===== src/rtl/load_store_unit.sv =====
// Load/store unit: accepts one decoded memory op, runs a single bus transaction
// with lane steering, byte-enable generation, load extension and a bus timeout.
module load_store_unit #(
    parameter int unsigned TIMEOUT = 255
) (
    input  logic        clk,
    input  logic        rst_n,
    input  logic        req_valid,
    output logic        req_ready,
    input  logic        mem_read,
    input  logic        mem_write,
    input  logic [1:0]  access_sz,
    input  logic        s_us,
    input  logic [31:0] addr,
    input  logic [31:0] wdata,
    input  logic [4:0]  rd_in,
    output logic        bus_req,
    output logic        bus_we,
    output logic [31:0] bus_addr,
    output logic [3:0]  bus_be,
    output logic [31:0] bus_wdata,
    input  logic        bus_ack,
    input  logic [31:0] bus_rdata,
    output logic        resp_valid,
    output logic [31:0] resp_rdata,
    output logic [4:0]  resp_rd,
    output logic        resp_we,
    output logic [1:0]  resp_err
);
    typedef enum logic [1:0] {IDLE, BUS, RESP} state_t;

    state_t      state, state_nx;
    logic [29:0] addr_q;
    logic [1:0]  lane_q, sz_q, err_q;
    logic        sus_q, load_q;
    logic [4:0]  rd_q;
    logic [3:0]  be_q, be_new;
    logic [31:0] wdata_q, wdata_new, rdata_q, shifted, load_ext;
    logic [15:0] cnt;
    logic        accept, misaligned, timeout;

    always_comb begin
        be_new     = '0;
        wdata_new  = '0;
        misaligned = 1'b0;
        case (access_sz)
            2'b00: begin
                be_new    = 4'b0001 << addr[1:0];
                wdata_new = {4{wdata[7:0]}};
            end
            2'b01: begin
                be_new     = 4'b0011 << addr[1:0];
                wdata_new  = {2{wdata[15:0]}};
                misaligned = addr[0];
            end
            2'b10: begin
                be_new     = 4'b1111;
                wdata_new  = wdata;
                misaligned = |addr[1:0];
            end
            default: misaligned = 1'b1;
        endcase
    end

    // Timeout fires on the BUS cycle whose missing ack would bring the count to TIMEOUT
    always_comb begin
        accept   = req_valid && (state == IDLE) && (mem_read ^ mem_write);
        timeout  = ({1'b0, cnt} + 17'd1) == 17'(TIMEOUT);
        shifted  = bus_rdata >> {lane_q, 3'b000};
        load_ext = '0;
        case (sz_q)
            2'b00:   load_ext = sus_q ? {24'b0, shifted[7:0]}  : {{24{shifted[7]}}, shifted[7:0]};
            2'b01:   load_ext = sus_q ? {16'b0, shifted[15:0]} : {{16{shifted[15]}}, shifted[15:0]};
            default: load_ext = bus_rdata;
        endcase
    end

    always_comb begin
        state_nx = state;
        case (state)
            IDLE:    if (accept) state_nx = misaligned ? RESP : BUS;
            BUS:     if (bus_ack || timeout) state_nx = RESP;
            RESP:    state_nx = IDLE;
            default: state_nx = IDLE;
        endcase
    end

    always_ff @(posedge clk or negedge rst_n) begin
        if (!rst_n) state <= IDLE;
        else        state <= state_nx;
    end

    always_ff @(posedge clk or negedge rst_n) begin
        if (!rst_n) begin
            addr_q  <= '0;
            lane_q  <= '0;
            sz_q    <= '0;
            sus_q   <= 1'b0;
            load_q  <= 1'b0;
            rd_q    <= '0;
            be_q    <= '0;
            wdata_q <= '0;
            rdata_q <= '0;
            err_q   <= '0;
            cnt     <= '0;
        end else if (accept) begin
            addr_q  <= addr[31:2];
            lane_q  <= addr[1:0];
            sz_q    <= access_sz;
            sus_q   <= s_us;
            load_q  <= mem_read;
            rd_q    <= rd_in;
            be_q    <= be_new;
            wdata_q <= wdata_new;
            rdata_q <= '0;
            err_q   <= misaligned ? 2'b01 : 2'b00;
            cnt     <= '0;
        end else if (state == BUS) begin
            if (bus_ack) begin
                if (load_q) rdata_q <= load_ext;
            end else begin
                cnt <= cnt + 16'd1;
                if (timeout) err_q <= 2'b10;
            end
        end
    end

    always_comb begin
        req_ready  = (state == IDLE);
        bus_req    = (state == BUS);
        bus_we     = bus_req && !load_q;
        bus_addr   = bus_req ? {addr_q, 2'b00} : '0;
        bus_be     = bus_req ? be_q : '0;
        bus_wdata  = bus_req ? wdata_q : '0;
        resp_valid = (state == RESP);
        resp_rdata = resp_valid ? rdata_q : '0;
        resp_rd    = resp_valid ? rd_q : '0;
        resp_err   = resp_valid ? err_q : '0;
        resp_we    = resp_valid && load_q && (err_q == 2'b00);
    end
endmodule


===== config.mk =====
export PLATFORM = ihp-sg13g2
export DESIGN_NAME = load_store_unit
export DESIGN_NICKNAME = d
export VERILOG_FILES = /design/src/rtl/load_store_unit.sv
export SDC_FILE = /design/constraint.sdc
export NUM_CORES = 1
export LEC_CHECK = 0
export ABC_AREA = 0
export ABC_CLOCK_PERIOD_IN_PS = 1300
export CAP_MARGIN = 10
export CORE_ASPECT_RATIO = 0.6
export CORE_UTILIZATION = 60
export CTS_CLUSTER_SIZE = 4
export DETAILED_ROUTE_END_ITERATION = 8
export DONT_BUFFER_PORTS = 1
export GPL_TIMING_DRIVEN = 0
export PLACE_DENSITY = 0.79
export SYNTH_ARGS = -nofsm -noshare
export SYNTH_HDL_FRONTEND = slang
export SYNTH_SLANG_ARGS = --single-unit

===== constraint.sdc =====
create_clock -name clk -period 1.3 [get_ports clk]
set_input_delay 0.065 -clock clk [delete_from_list [all_inputs] [get_ports clk]]
set_output_delay 0.065 -clock clk [all_outputs]
set_load 0.02 [all_outputs]

After elaboration in Yosys (flattened, before gate mapping). Index checks and enable logic that the tools add are counted. W data, S select, Z words.

Input bits: 110. Flip-flop bits (word level): 129. Output and inout bits: 112. Logic and storage cells: 75.

Bitwise logic cells: 1. Equal/unequal tests: 9. Shifts and indexed selects: 3. Add/sub/neg operators: 2. Reductions and logical operators: 20. Muxes and demuxes: 28.

Operators with widths (number): $mux W32 (9); $pmux W32 S3 (1); $pmux W32 S2 (1); $mux W16 (3); $shr A32 B5 Y16 (1); $add A16 B1 Y17 const B (1); $eq A17 B8 Y1 const B (1); $add A16 B1 Y16 const B (1); $mux W2 (8); $pmux W4 S3 (1); $logic_not A2 Y1 (4); $reduce_bool A2 Y1 (4); $eq A2 B1 Y1 const B (3); $ne A2 B1 Y1 const B (3); $reduce_and A3 Y1 (2); $logic_and A1 B1 Y1 (5); $mux W5 (1); $eq A2 B2 Y1 const B (2); $mux W4 (1); $pmux W2 S2 (1); $reduce_and A2 Y1 (2); $shl A1 B2 Y4 const A (1); $shl A2 B2 Y4 const A (1); $pmux W1 S3 (1); 5 further kinds (5).

Logic depth before layout (Yosys ltp). Gate-level depths: netlist of the first run.

Depth after elaboration: 7. Gate-level depth with buffers: 8.

Least setup slack after synthesis of the first run. OpenSTA, ideal clock, no wires.

Kind: reg-to-reg. From: register state[0]. To: register rdata_q[12]. Path buffers: 3. Data required time: 1.172 ns. Cell stages (with the launch flop): 9. Path slack: 0.166 ns. Library setup time: 0.128 ns. Period minus slack after synthesis: 1.134 ns. Arrival: 1.005 ns. Cell sequence: dfrbpq_1 -> nor2_1 -> nand3b_1 -> buf_2 -> and2_1 -> buf_2 -> buf_4 -> a22oi_1 -> nand3_1.

Longest elaborated chain between the ends: 5.

Ends and longest elaborated chain: start, declared (line 32) `state_t state, state_nx;`; start signal, assigned (line 90) `else state <= state_nx;`; $logic_not A2 Y1 *; named net req_ready (line 9) `output logic req_ready,`; $logic_and A1 B1 Y1 * (2 in series) (line 67) `accept = req_valid && (state == IDLE) && (mem_read ^ mem_write);`; $reduce_bool A2 Y1 (no source line); $reduce_and A3 Y1 (no source line); end signal, assigned (line 120) `if (load_q) rdata_q <= load_ext;`; end, declared (line 38) `logic [31:0] wdata_q, wdata_new, rdata_q, shifted, load_ext;`.

The timed path passes the listed nets; every way through them passes the cells marked *. A chain may end at the register's enable or synchronous reset.

Final worst setup path of the first run.
From: register state[0]. To: register rdata_q[24].

Same word-level chain as after synthesis.

==> flow_summary_export.csv, run 1 <==
group,metric,value,unit
layout,antenna_cells,0,
layout,net_total_in_the_final_layout,1111,
min_path,holdCritPathClass,"in2reg",
die,placementRows,29,
drt,detail_route.wirelength,51700,microns
layout,syn2layout_area_growth,43.3,%
critical_path,critical_path.startpoint_type,"flip-flop",
clock_tree,cts-root-buf,"sg13g2_buf_8",
sta,rsz0062_at_grt,"true",
flow_run,max-cap-violations,0,
layout,layout.filler_cells,410,
sta,tns,-9.97,ns
critical_path,critPathMaxFanout,3,
drt,antenna_viol_nets_final,0,
sta,post-route-period-util,115,%
drt,metal4_wirelength,8870,microns
sta,final.hold.worst_slack,-0.0117,ns
logic_synthesis,seq_area_frac_synth,51.1,%
sta,clock_skew,0.0206,ns
die,io-pin-count,222,
sta,max_freq,670,MHz
sta,setup_violations,142,
clock_tree,clock-sinks,129,
die,die-area,0.0322,sq mm
placed_design,detailed_place_hpwl,24200,microns
logic_synthesis,yosysUniqueCellTypes,32,
layout,commonest_non_fill_non_tap_cell_in_the_layout,"sg13g2_dfrbpq_1",
layout,utilization,87.5,%
die,die_height,146,microns
sta,timing.final.ws_setup,-0.193,ns
layout,seqCellArea,0.00633,sq mm
critical_path,crit_path_end_kind,"flip-flop",
global_routing,gr-total-overflow,0,
drt,wl_metal3,20800,microns
sta,final_max_slew_viol_count,0,
sta,worst_slew_pin_slew,0.754,ns
drt,drt_first_pass_iters,5,
layout,multi_input_area,0.00568,sq mm
placed_design,dpl_cell_area,0.0127,sq mm
min_path,hold_end,"load_q",
clock_tree,path_clk_slew,0.03,ns
critical_path,timing_worst_setup_path_type,"reg2reg",
run_status,outcome,"finished, violations left",
logic_synthesis,post_synth_instance_area,0.0124,sq mm
global_routing,first_global_vias,7329,
die,floorplan.die.width,220,microns
critical_path,timing.rr.end,"rdata_q[24]",
sta,finalHoldViolations,1,
drt,routed-via-count,8388,
layout,layout_common_cells,"sg13g2_dfrbpq_1, sg13g2_dlygate4sd3_1, sg13g2_and2_2",
placed_design,place_ws,-0.449,ns
global_routing,grt_max_degree,88,
sta,fanout_violations,5,
pwr,powerDensity,948,mW/mm^2
global_routing,initial_antenna_violation_count,0,
critical_path,worst_r2r_setup_slack,-0.19,ns
clock_tree,clock_latency,0.38,ns
sta,finalCriticalPeriod,1.49,ns
drt,post-route-drc-count,0,
clock_tree,clock_tree.buffer_depth,3,
logic_synthesis,synth_ff_type,"sg13g2_dfrbpq_1",
layout,drive_above_1_share,26.9,%
run_status,failed_checks,"hold timing, fanout limit, setup timing",
critical_path,r2r-start,"state[0]",
global_routing,wire_length_of_the_first_global_routing_pass,62600,microns
clock_tree,htree_num_levels,5,
layout,post-route-cell-area,0.0177,sq mm
logic_synthesis,ys_seq_elements,129,
die,initial_utilization,61.1,%
critical_path,worst-r2r-cell-count,10,
global_routing,global_route.usage.total,17.5,%
critical_path,cp_data_required_time,1.54,ns
die,core_area,0.0203,sq mm
placed_design,buffer_ports.inserted,0,
critical_path,worst-endpoint-arrival,1.73,ns
logic_synthesis,synth-warning-count,1,
min_path,whs_path_depth,3,
min_path,min_from,"req_valid",
pwr,p_leak,408,nW
pwr,vdd_drop_max,12.1,mV
sta,max-slew-margin-rel,69.9,%
placed_design,place.gp.congestion,0.580,
clock_tree,cts_tree,"built",
drt,metal2_length,20900,microns
drt,detail_route.iter0.violations,1541,
logic_synthesis,synth.avg_cell_area,16.5,sq um
drt,post_drt_wl_per_cell,51.7,microns
drt,via_per_inst,8.39,
clock_tree,cts_made_buffers,49,
logic_synthesis,synthCells,748,
die,nWellTaps,0,
-- kinds of logic (layout without fill, tap and decap cells) --
group	Yosys count	after routing	synth area share, %
AO/OA/AOI/OAI	166	166	12.8
XOR/XNOR	5	5	0.587
buffers and inverters	83	334	5.12
flip-flops	129	129	51.1
multiplexers	61	61	9.11
other	1	2	0.0587
AND/OR/NAND/NOR	303	303	21.3
-- metrics by stage --
step / cells / total power (W)
2_1_floorplan: 749 / 0.00893
3_3_place_gp: 749 / 0.00940
3_5_place_dp: 795 / 0.00965
4_1_cts: 966 / 0.0154
5_1_grt: 1000 / 0.0171
6_report: 1000 / 0.0168
-- state kept, by name (all words and copies together), names as in the netlist --
name	cells
addr_q	30
be_q	4
cnt	16
err_q	2
lane_q	2
load_q	1
rd_q	5
rdata_q	32
state	2
sus_q	1
sz_q	2
wdata_q	32
-- worst max-delay path by stage --
stage	from	endpoint	slack (ns)
floorplan	state[0]	rdata_q[12]	0.17
global placement	state[0]	rdata_q[27]	-0.07
detailed placement	state[0]	bus_wdata[12]	-0.45
CTS	state[0]	bus_wdata[12]	-0.04
global route	state[0]	rdata_q[24]	-0.17
finish	state[0]	rdata_q[24]	-0.19
-- cell type report --
type / instances / area share, %
flip-flops and latches: 129 / 35.7
clock buffers: 49 / 8.48
inverters: 22 / 0.696
plain buffers: 59 / 4.49
clock inverters: 1 / 0.0307
repair buffers: 203 / 18.5
tie cells: 2 / 0.0819
multi-input cells: 535 / 32.1
-- routing by layer --
| layer | track usage (%) | up-vias | share of wire (%) |
|---|---|---|---|
| Metal4 | 3.21 | 114 | 17 |
| Metal5 | 0.0654 | - | 2.2 |
| Metal2 | 42.9 | 4027 | 40 |
| Metal1 | - | 3165 | - |
| Metal3 | 26.0 | 1082 | 40 |
-- synthesized netlist by cell type (all sizes together) (11+ instances only) --
library cell  count  area (sq um)
buf              61           510
nand2            71           519
o21ai            64           581
nor2             33           243
inv              22           123
mux2             60          1090
dfrbpq          129          6320
a21oi            63           572
a22oi            37           401
and2            116          1050
nand3            23           209
nor3             11          99.8
nor2b            17           158
-- critical path: stages, from the launching register on --
cell	delay, ns
sg13g2_dfrbpq_2	0.21
sg13g2_buf_8	0.09
sg13g2_nor2_2	0.17
sg13g2_nand3b_1	0.15
sg13g2_buf_2	0.13
sg13g2_and2_1	0.11
sg13g2_buf_8	0.10
sg13g2_buf_16	0.07
sg13g2_buf_2	0.09
sg13g2_a22oi_1	0.13
sg13g2_nand2_1	0.12
-- what timing repair did --
item	CTS	global route
gates cloned	0	0
gates resized for setup	150	135
endpoints found under the hold margin	152	16
endpoints found under the setup margin	187	214
pin swaps	11	63
hold buffers	106	4
setup buffers	15	24
-- where the power goes --
group	total [W]	switching [W]	internal, W
clock	0.00541	0.00176	0.00365
sequential	0.00748	0.000578	0.00690
combinational	0.00392	0.00211	0.00181
No activity file was read; power rests on OpenSTA's default activity.
==> run 2, diff against run 1 <==
--- a/config.mk
+++ b/config.mk
@@ -7,14 +7,14 @@
 export LEC_CHECK = 0
 export ABC_AREA = 0
 export ABC_CLOCK_PERIOD_IN_PS = 1300
+export BUFFER_PORTS_ARGS = -buffer_cell sg13g2_buf_1
 export CAP_MARGIN = 10
 export CORE_ASPECT_RATIO = 0.6
-export CORE_UTILIZATION = 60
+export CORE_UTILIZATION = 50
 export CTS_CLUSTER_SIZE = 4
 export DETAILED_ROUTE_END_ITERATION = 8
-export DONT_BUFFER_PORTS = 1
 export GPL_TIMING_DRIVEN = 0
-export PLACE_DENSITY = 0.79
+export PLACE_DENSITY = 0.78
 export SYNTH_ARGS = -nofsm -noshare
 export SYNTH_HDL_FRONTEND = slang
 export SYNTH_SLANG_ARGS = --single-unit
==> run 2 against run 1 <==
The flow still finishes with violations (hold timing, fanout limit, setup timing). Total power fell by 3.2%. Clock power decreased by 3%. Register-to-register slack better by 0.15 ns. Clock skew decreased by 0.0054 ns. First-iteration DRC count decreased by 57%. Flip-flop and latch count unchanged. Combinational power down 6.9%. Sequential power is 1% lower. Setup slack better by 0.13 ns. Count of clock-buffer cells in the layout is the same. Via count fell by 5.4%. Highest routed layer unchanged.
==> flow_summary_export.csv, run 2 (synthesis gave the netlist of run 1 again) <==
group,metric,value,unit
run_status,outcome,"finished, violations left",
run_status,failed_checks,"hold timing, fanout limit, setup timing",
drt,routed-via-count,7932,
sta,fanout_violations,1,
drt,post-route-drc-count,0,
sta,final.hold.worst_slack,-0.00648,ns
placed_design,buffer_ports.inserted,218,
drt,detail_route.wirelength,43900,microns
critical_path,timing.critical_path.slowest_cell_delay,0.19,ns
placed_design,detailed_place_hpwl,27200,microns
critical_path,cp_data_required_time,1.24,ns
min_path,holdCritPathClass,"in2reg",
global_routing,wire_length_of_the_first_global_routing_pass,60100,microns
sta,timing.final.ws_setup,-0.0634,ns
sta,worst_slew_pin_slew,0.313,ns
die,die_height,157,microns
clock_tree,cts_tree,"built",
layout,seqCellArea,0.00633,sq mm
pwr,powerDensity,857,mW/mm^2
clock_tree,clock_tree.buffer_depth,3,
critical_path,critical_path.top_delay_family,"buffers and inverters",
drt,metal4_wirelength,4130,microns
critical_path,crit_path_cell_trace,"nor2b_2 -> buf_8 -> buf_16 -> buf_16 -> buf_16 -> buf_16 -> buf_16 -> and2_1 -> buf_8",
drt,wl_metal3,18700,microns
drt,post_drt_wl_per_cell,36.4,microns
layout,net_total_in_the_final_layout,1315,
die,io-pin-count,222,
sta,finalHoldViolations,1,
layout,top_flop_regs,"rdata_q: 32 flops, wdata_q: 32 flops, addr_q: 30 flops",
placed_design,place.gp.congestion,0.565,
die,floorplan.die.width,238,microns
critical_path,timing_worst_setup_path_type,"reg2out",
layout,layout_common_cells,"sg13g2_buf_1, sg13g2_dfrbpq_1, sg13g2_and2_1",
clock_tree,cts_made_buffers,49,
drt,detail_route.iter0.violations,656,
sta,rsz0062_at_grt,"true",
drt,via_per_inst,6.59,
critical_path,critical_path.startpoint_type,"flip-flop",
die,die-area,0.0373,sq mm
layout,syn2layout_area_growth,53.4,%
flow_run,max-cap-violations,0,
global_routing,initial_antenna_violation_count,0,
critical_path,critPathMaxFanout,8,
critical_path,crit_path_end_kind,"output port",
sta,clock_skew,0.0153,ns
die,nWellTaps,0,
die,initial_utilization,52.1,%
clock_tree,path_clk_slew,0.02,ns
global_routing,gr-total-overflow,0,
critical_path,crit_buf_inv,7,
sta,post-route-period-util,105,%
clock_tree,cts-root-buf,"sg13g2_buf_8",
die,core_area,0.0237,sq mm
layout,commonest_non_fill_non_tap_cell_in_the_layout,"sg13g2_buf_1",
sta,max_freq,733,MHz
drt,metal2_length,21000,microns
clock_tree,clock_latency,0.37,ns
sta,tns,-0.786,ns
pwr,vdd_drop_max,20.3,mV
sta,final_max_slew_viol_count,0,
critical_path,critical_path.most_common_cell,"sg13g2_buf_16",
layout,antenna_cells,0,
sta,setup_violations,33,
layout,layout.filler_cells,796,
global_routing,first_global_vias,7616,
global_routing,global_route.usage.total,14.3,%
critical_path,cpMaxStageDelayCell,"sg13g2_dfrbpq_2",
pwr,p_leak,525,nW
sta,finalCriticalPeriod,1.36,ns
global_routing,grt_max_degree,17,
layout,drive_above_1_share,20.6,%
critical_path,worst-endpoint-arrival,1.30,ns
drt,antenna_viol_nets_final,0,
clock_tree,htree_num_levels,5,
clock_tree,clock-sinks,129,
sta,max-slew-margin-rel,87.5,%
drt,drt_first_pass_iters,5,
layout,multi_input_area,0.00553,sq mm
die,placementRows,31,
==> run 2: cell count changes in the layout (fill, tap and decap cells not counted), moves of 3 or more <==
cell,delta
sg13g2_buf_4,-7
sg13g2_buf_16,-6
sg13g2_dlygate4sd3_1,-20
sg13g2_buf_8,+17
sg13g2_a21oi_1,+4
sg13g2_buf_2,+59
sg13g2_nor2b_1,+3
sg13g2_nor2b_2,-3
sg13g2_a21oi_2,-4
sg13g2_buf_1,+161
sg13g2_and2_2,-78
sg13g2_and2_1,+78
==> run 2: final timing paths <==
check                          start       endpoint  slack [ns]  cells after the start
max in group asynchronous      rst_n     wdata_q[4]        0.40                      5
setup / recovery            state[0]  bus_wdata[20]       -0.06                      9
hold reg to reg              be_q[1]        be_q[1]        0.28                      2
min in group asynchronous      rst_n     wdata_q[3]        0.14                      2
hold / removal             mem_write         load_q      -0.006                      4
setup reg to reg            state[0]    rdata_q[27]       -0.04                     10
==> run 2: through the flow <==
stage	power, W	utilization [%]	cell area (sq um)	std cells	worst slack [ns]
finish	0.0163	79.9	19000	1204	-0.0634
global route	0.0167	79.9	19000	1204	-0.116
floorplan	0.00893	-	12400	749	0.166
CTS	0.0156	76.8	18200	1188	-0.0557
detailed placement	0.00993	61.0	14500	1038	-0.524
global placement	0.00976	58.8	14000	967	-2.11
==> run 2: what timing repair did <==
item,4_1_cts,5_1_grt
hold buffers,88,0
setup endpoints to repair,182,165
endpoints found under the hold margin,88,0
pin swaps,4,11
setup buffers,13,20
gates cloned,0,0
gates resized for setup,150,116
==> run 2: metal layers <==
layer	up-vias	share of wire, %	GRT usage (%)
Metal5	-	0.052	0
Metal4	4	9.4	1.14
Metal3	577	43	22.0
Metal2	3781	48	35.9
Metal1	3570	-	-
==> run 2: final cells by class <==
cell class | instances | area share [%]
clock inverter | 1 | 0.0287
buffer | 57 | 3.40
tie | 2 | 0.0765
timing repair buffer | 409 | 25.5
sequential | 129 | 33.3
clock buffer | 49 | 7.93
multi-input combinational | 535 | 29.1
inverter | 22 | 0.650
==> run 2: power breakdown <==
group          switching (W)  internal, W
Sequential          0.000463      0.00690
Clock                0.00160      0.00364
Combinational        0.00180      0.00185
Total                0.00387       0.0124
==> run 2: worst register-to-register path: stages (launching register included) <==
cell             delay (ns)
sg13g2_dfrbpq_2        0.19
sg13g2_nor2b_2         0.12
sg13g2_buf_1           0.08
sg13g2_buf_2           0.07
sg13g2_nand2_2         0.06
sg13g2_buf_8           0.09
sg13g2_nor2_2          0.11
sg13g2_buf_1           0.15
sg13g2_buf_2           0.16
sg13g2_a22oi_1         0.13
sg13g2_nand2_2         0.06
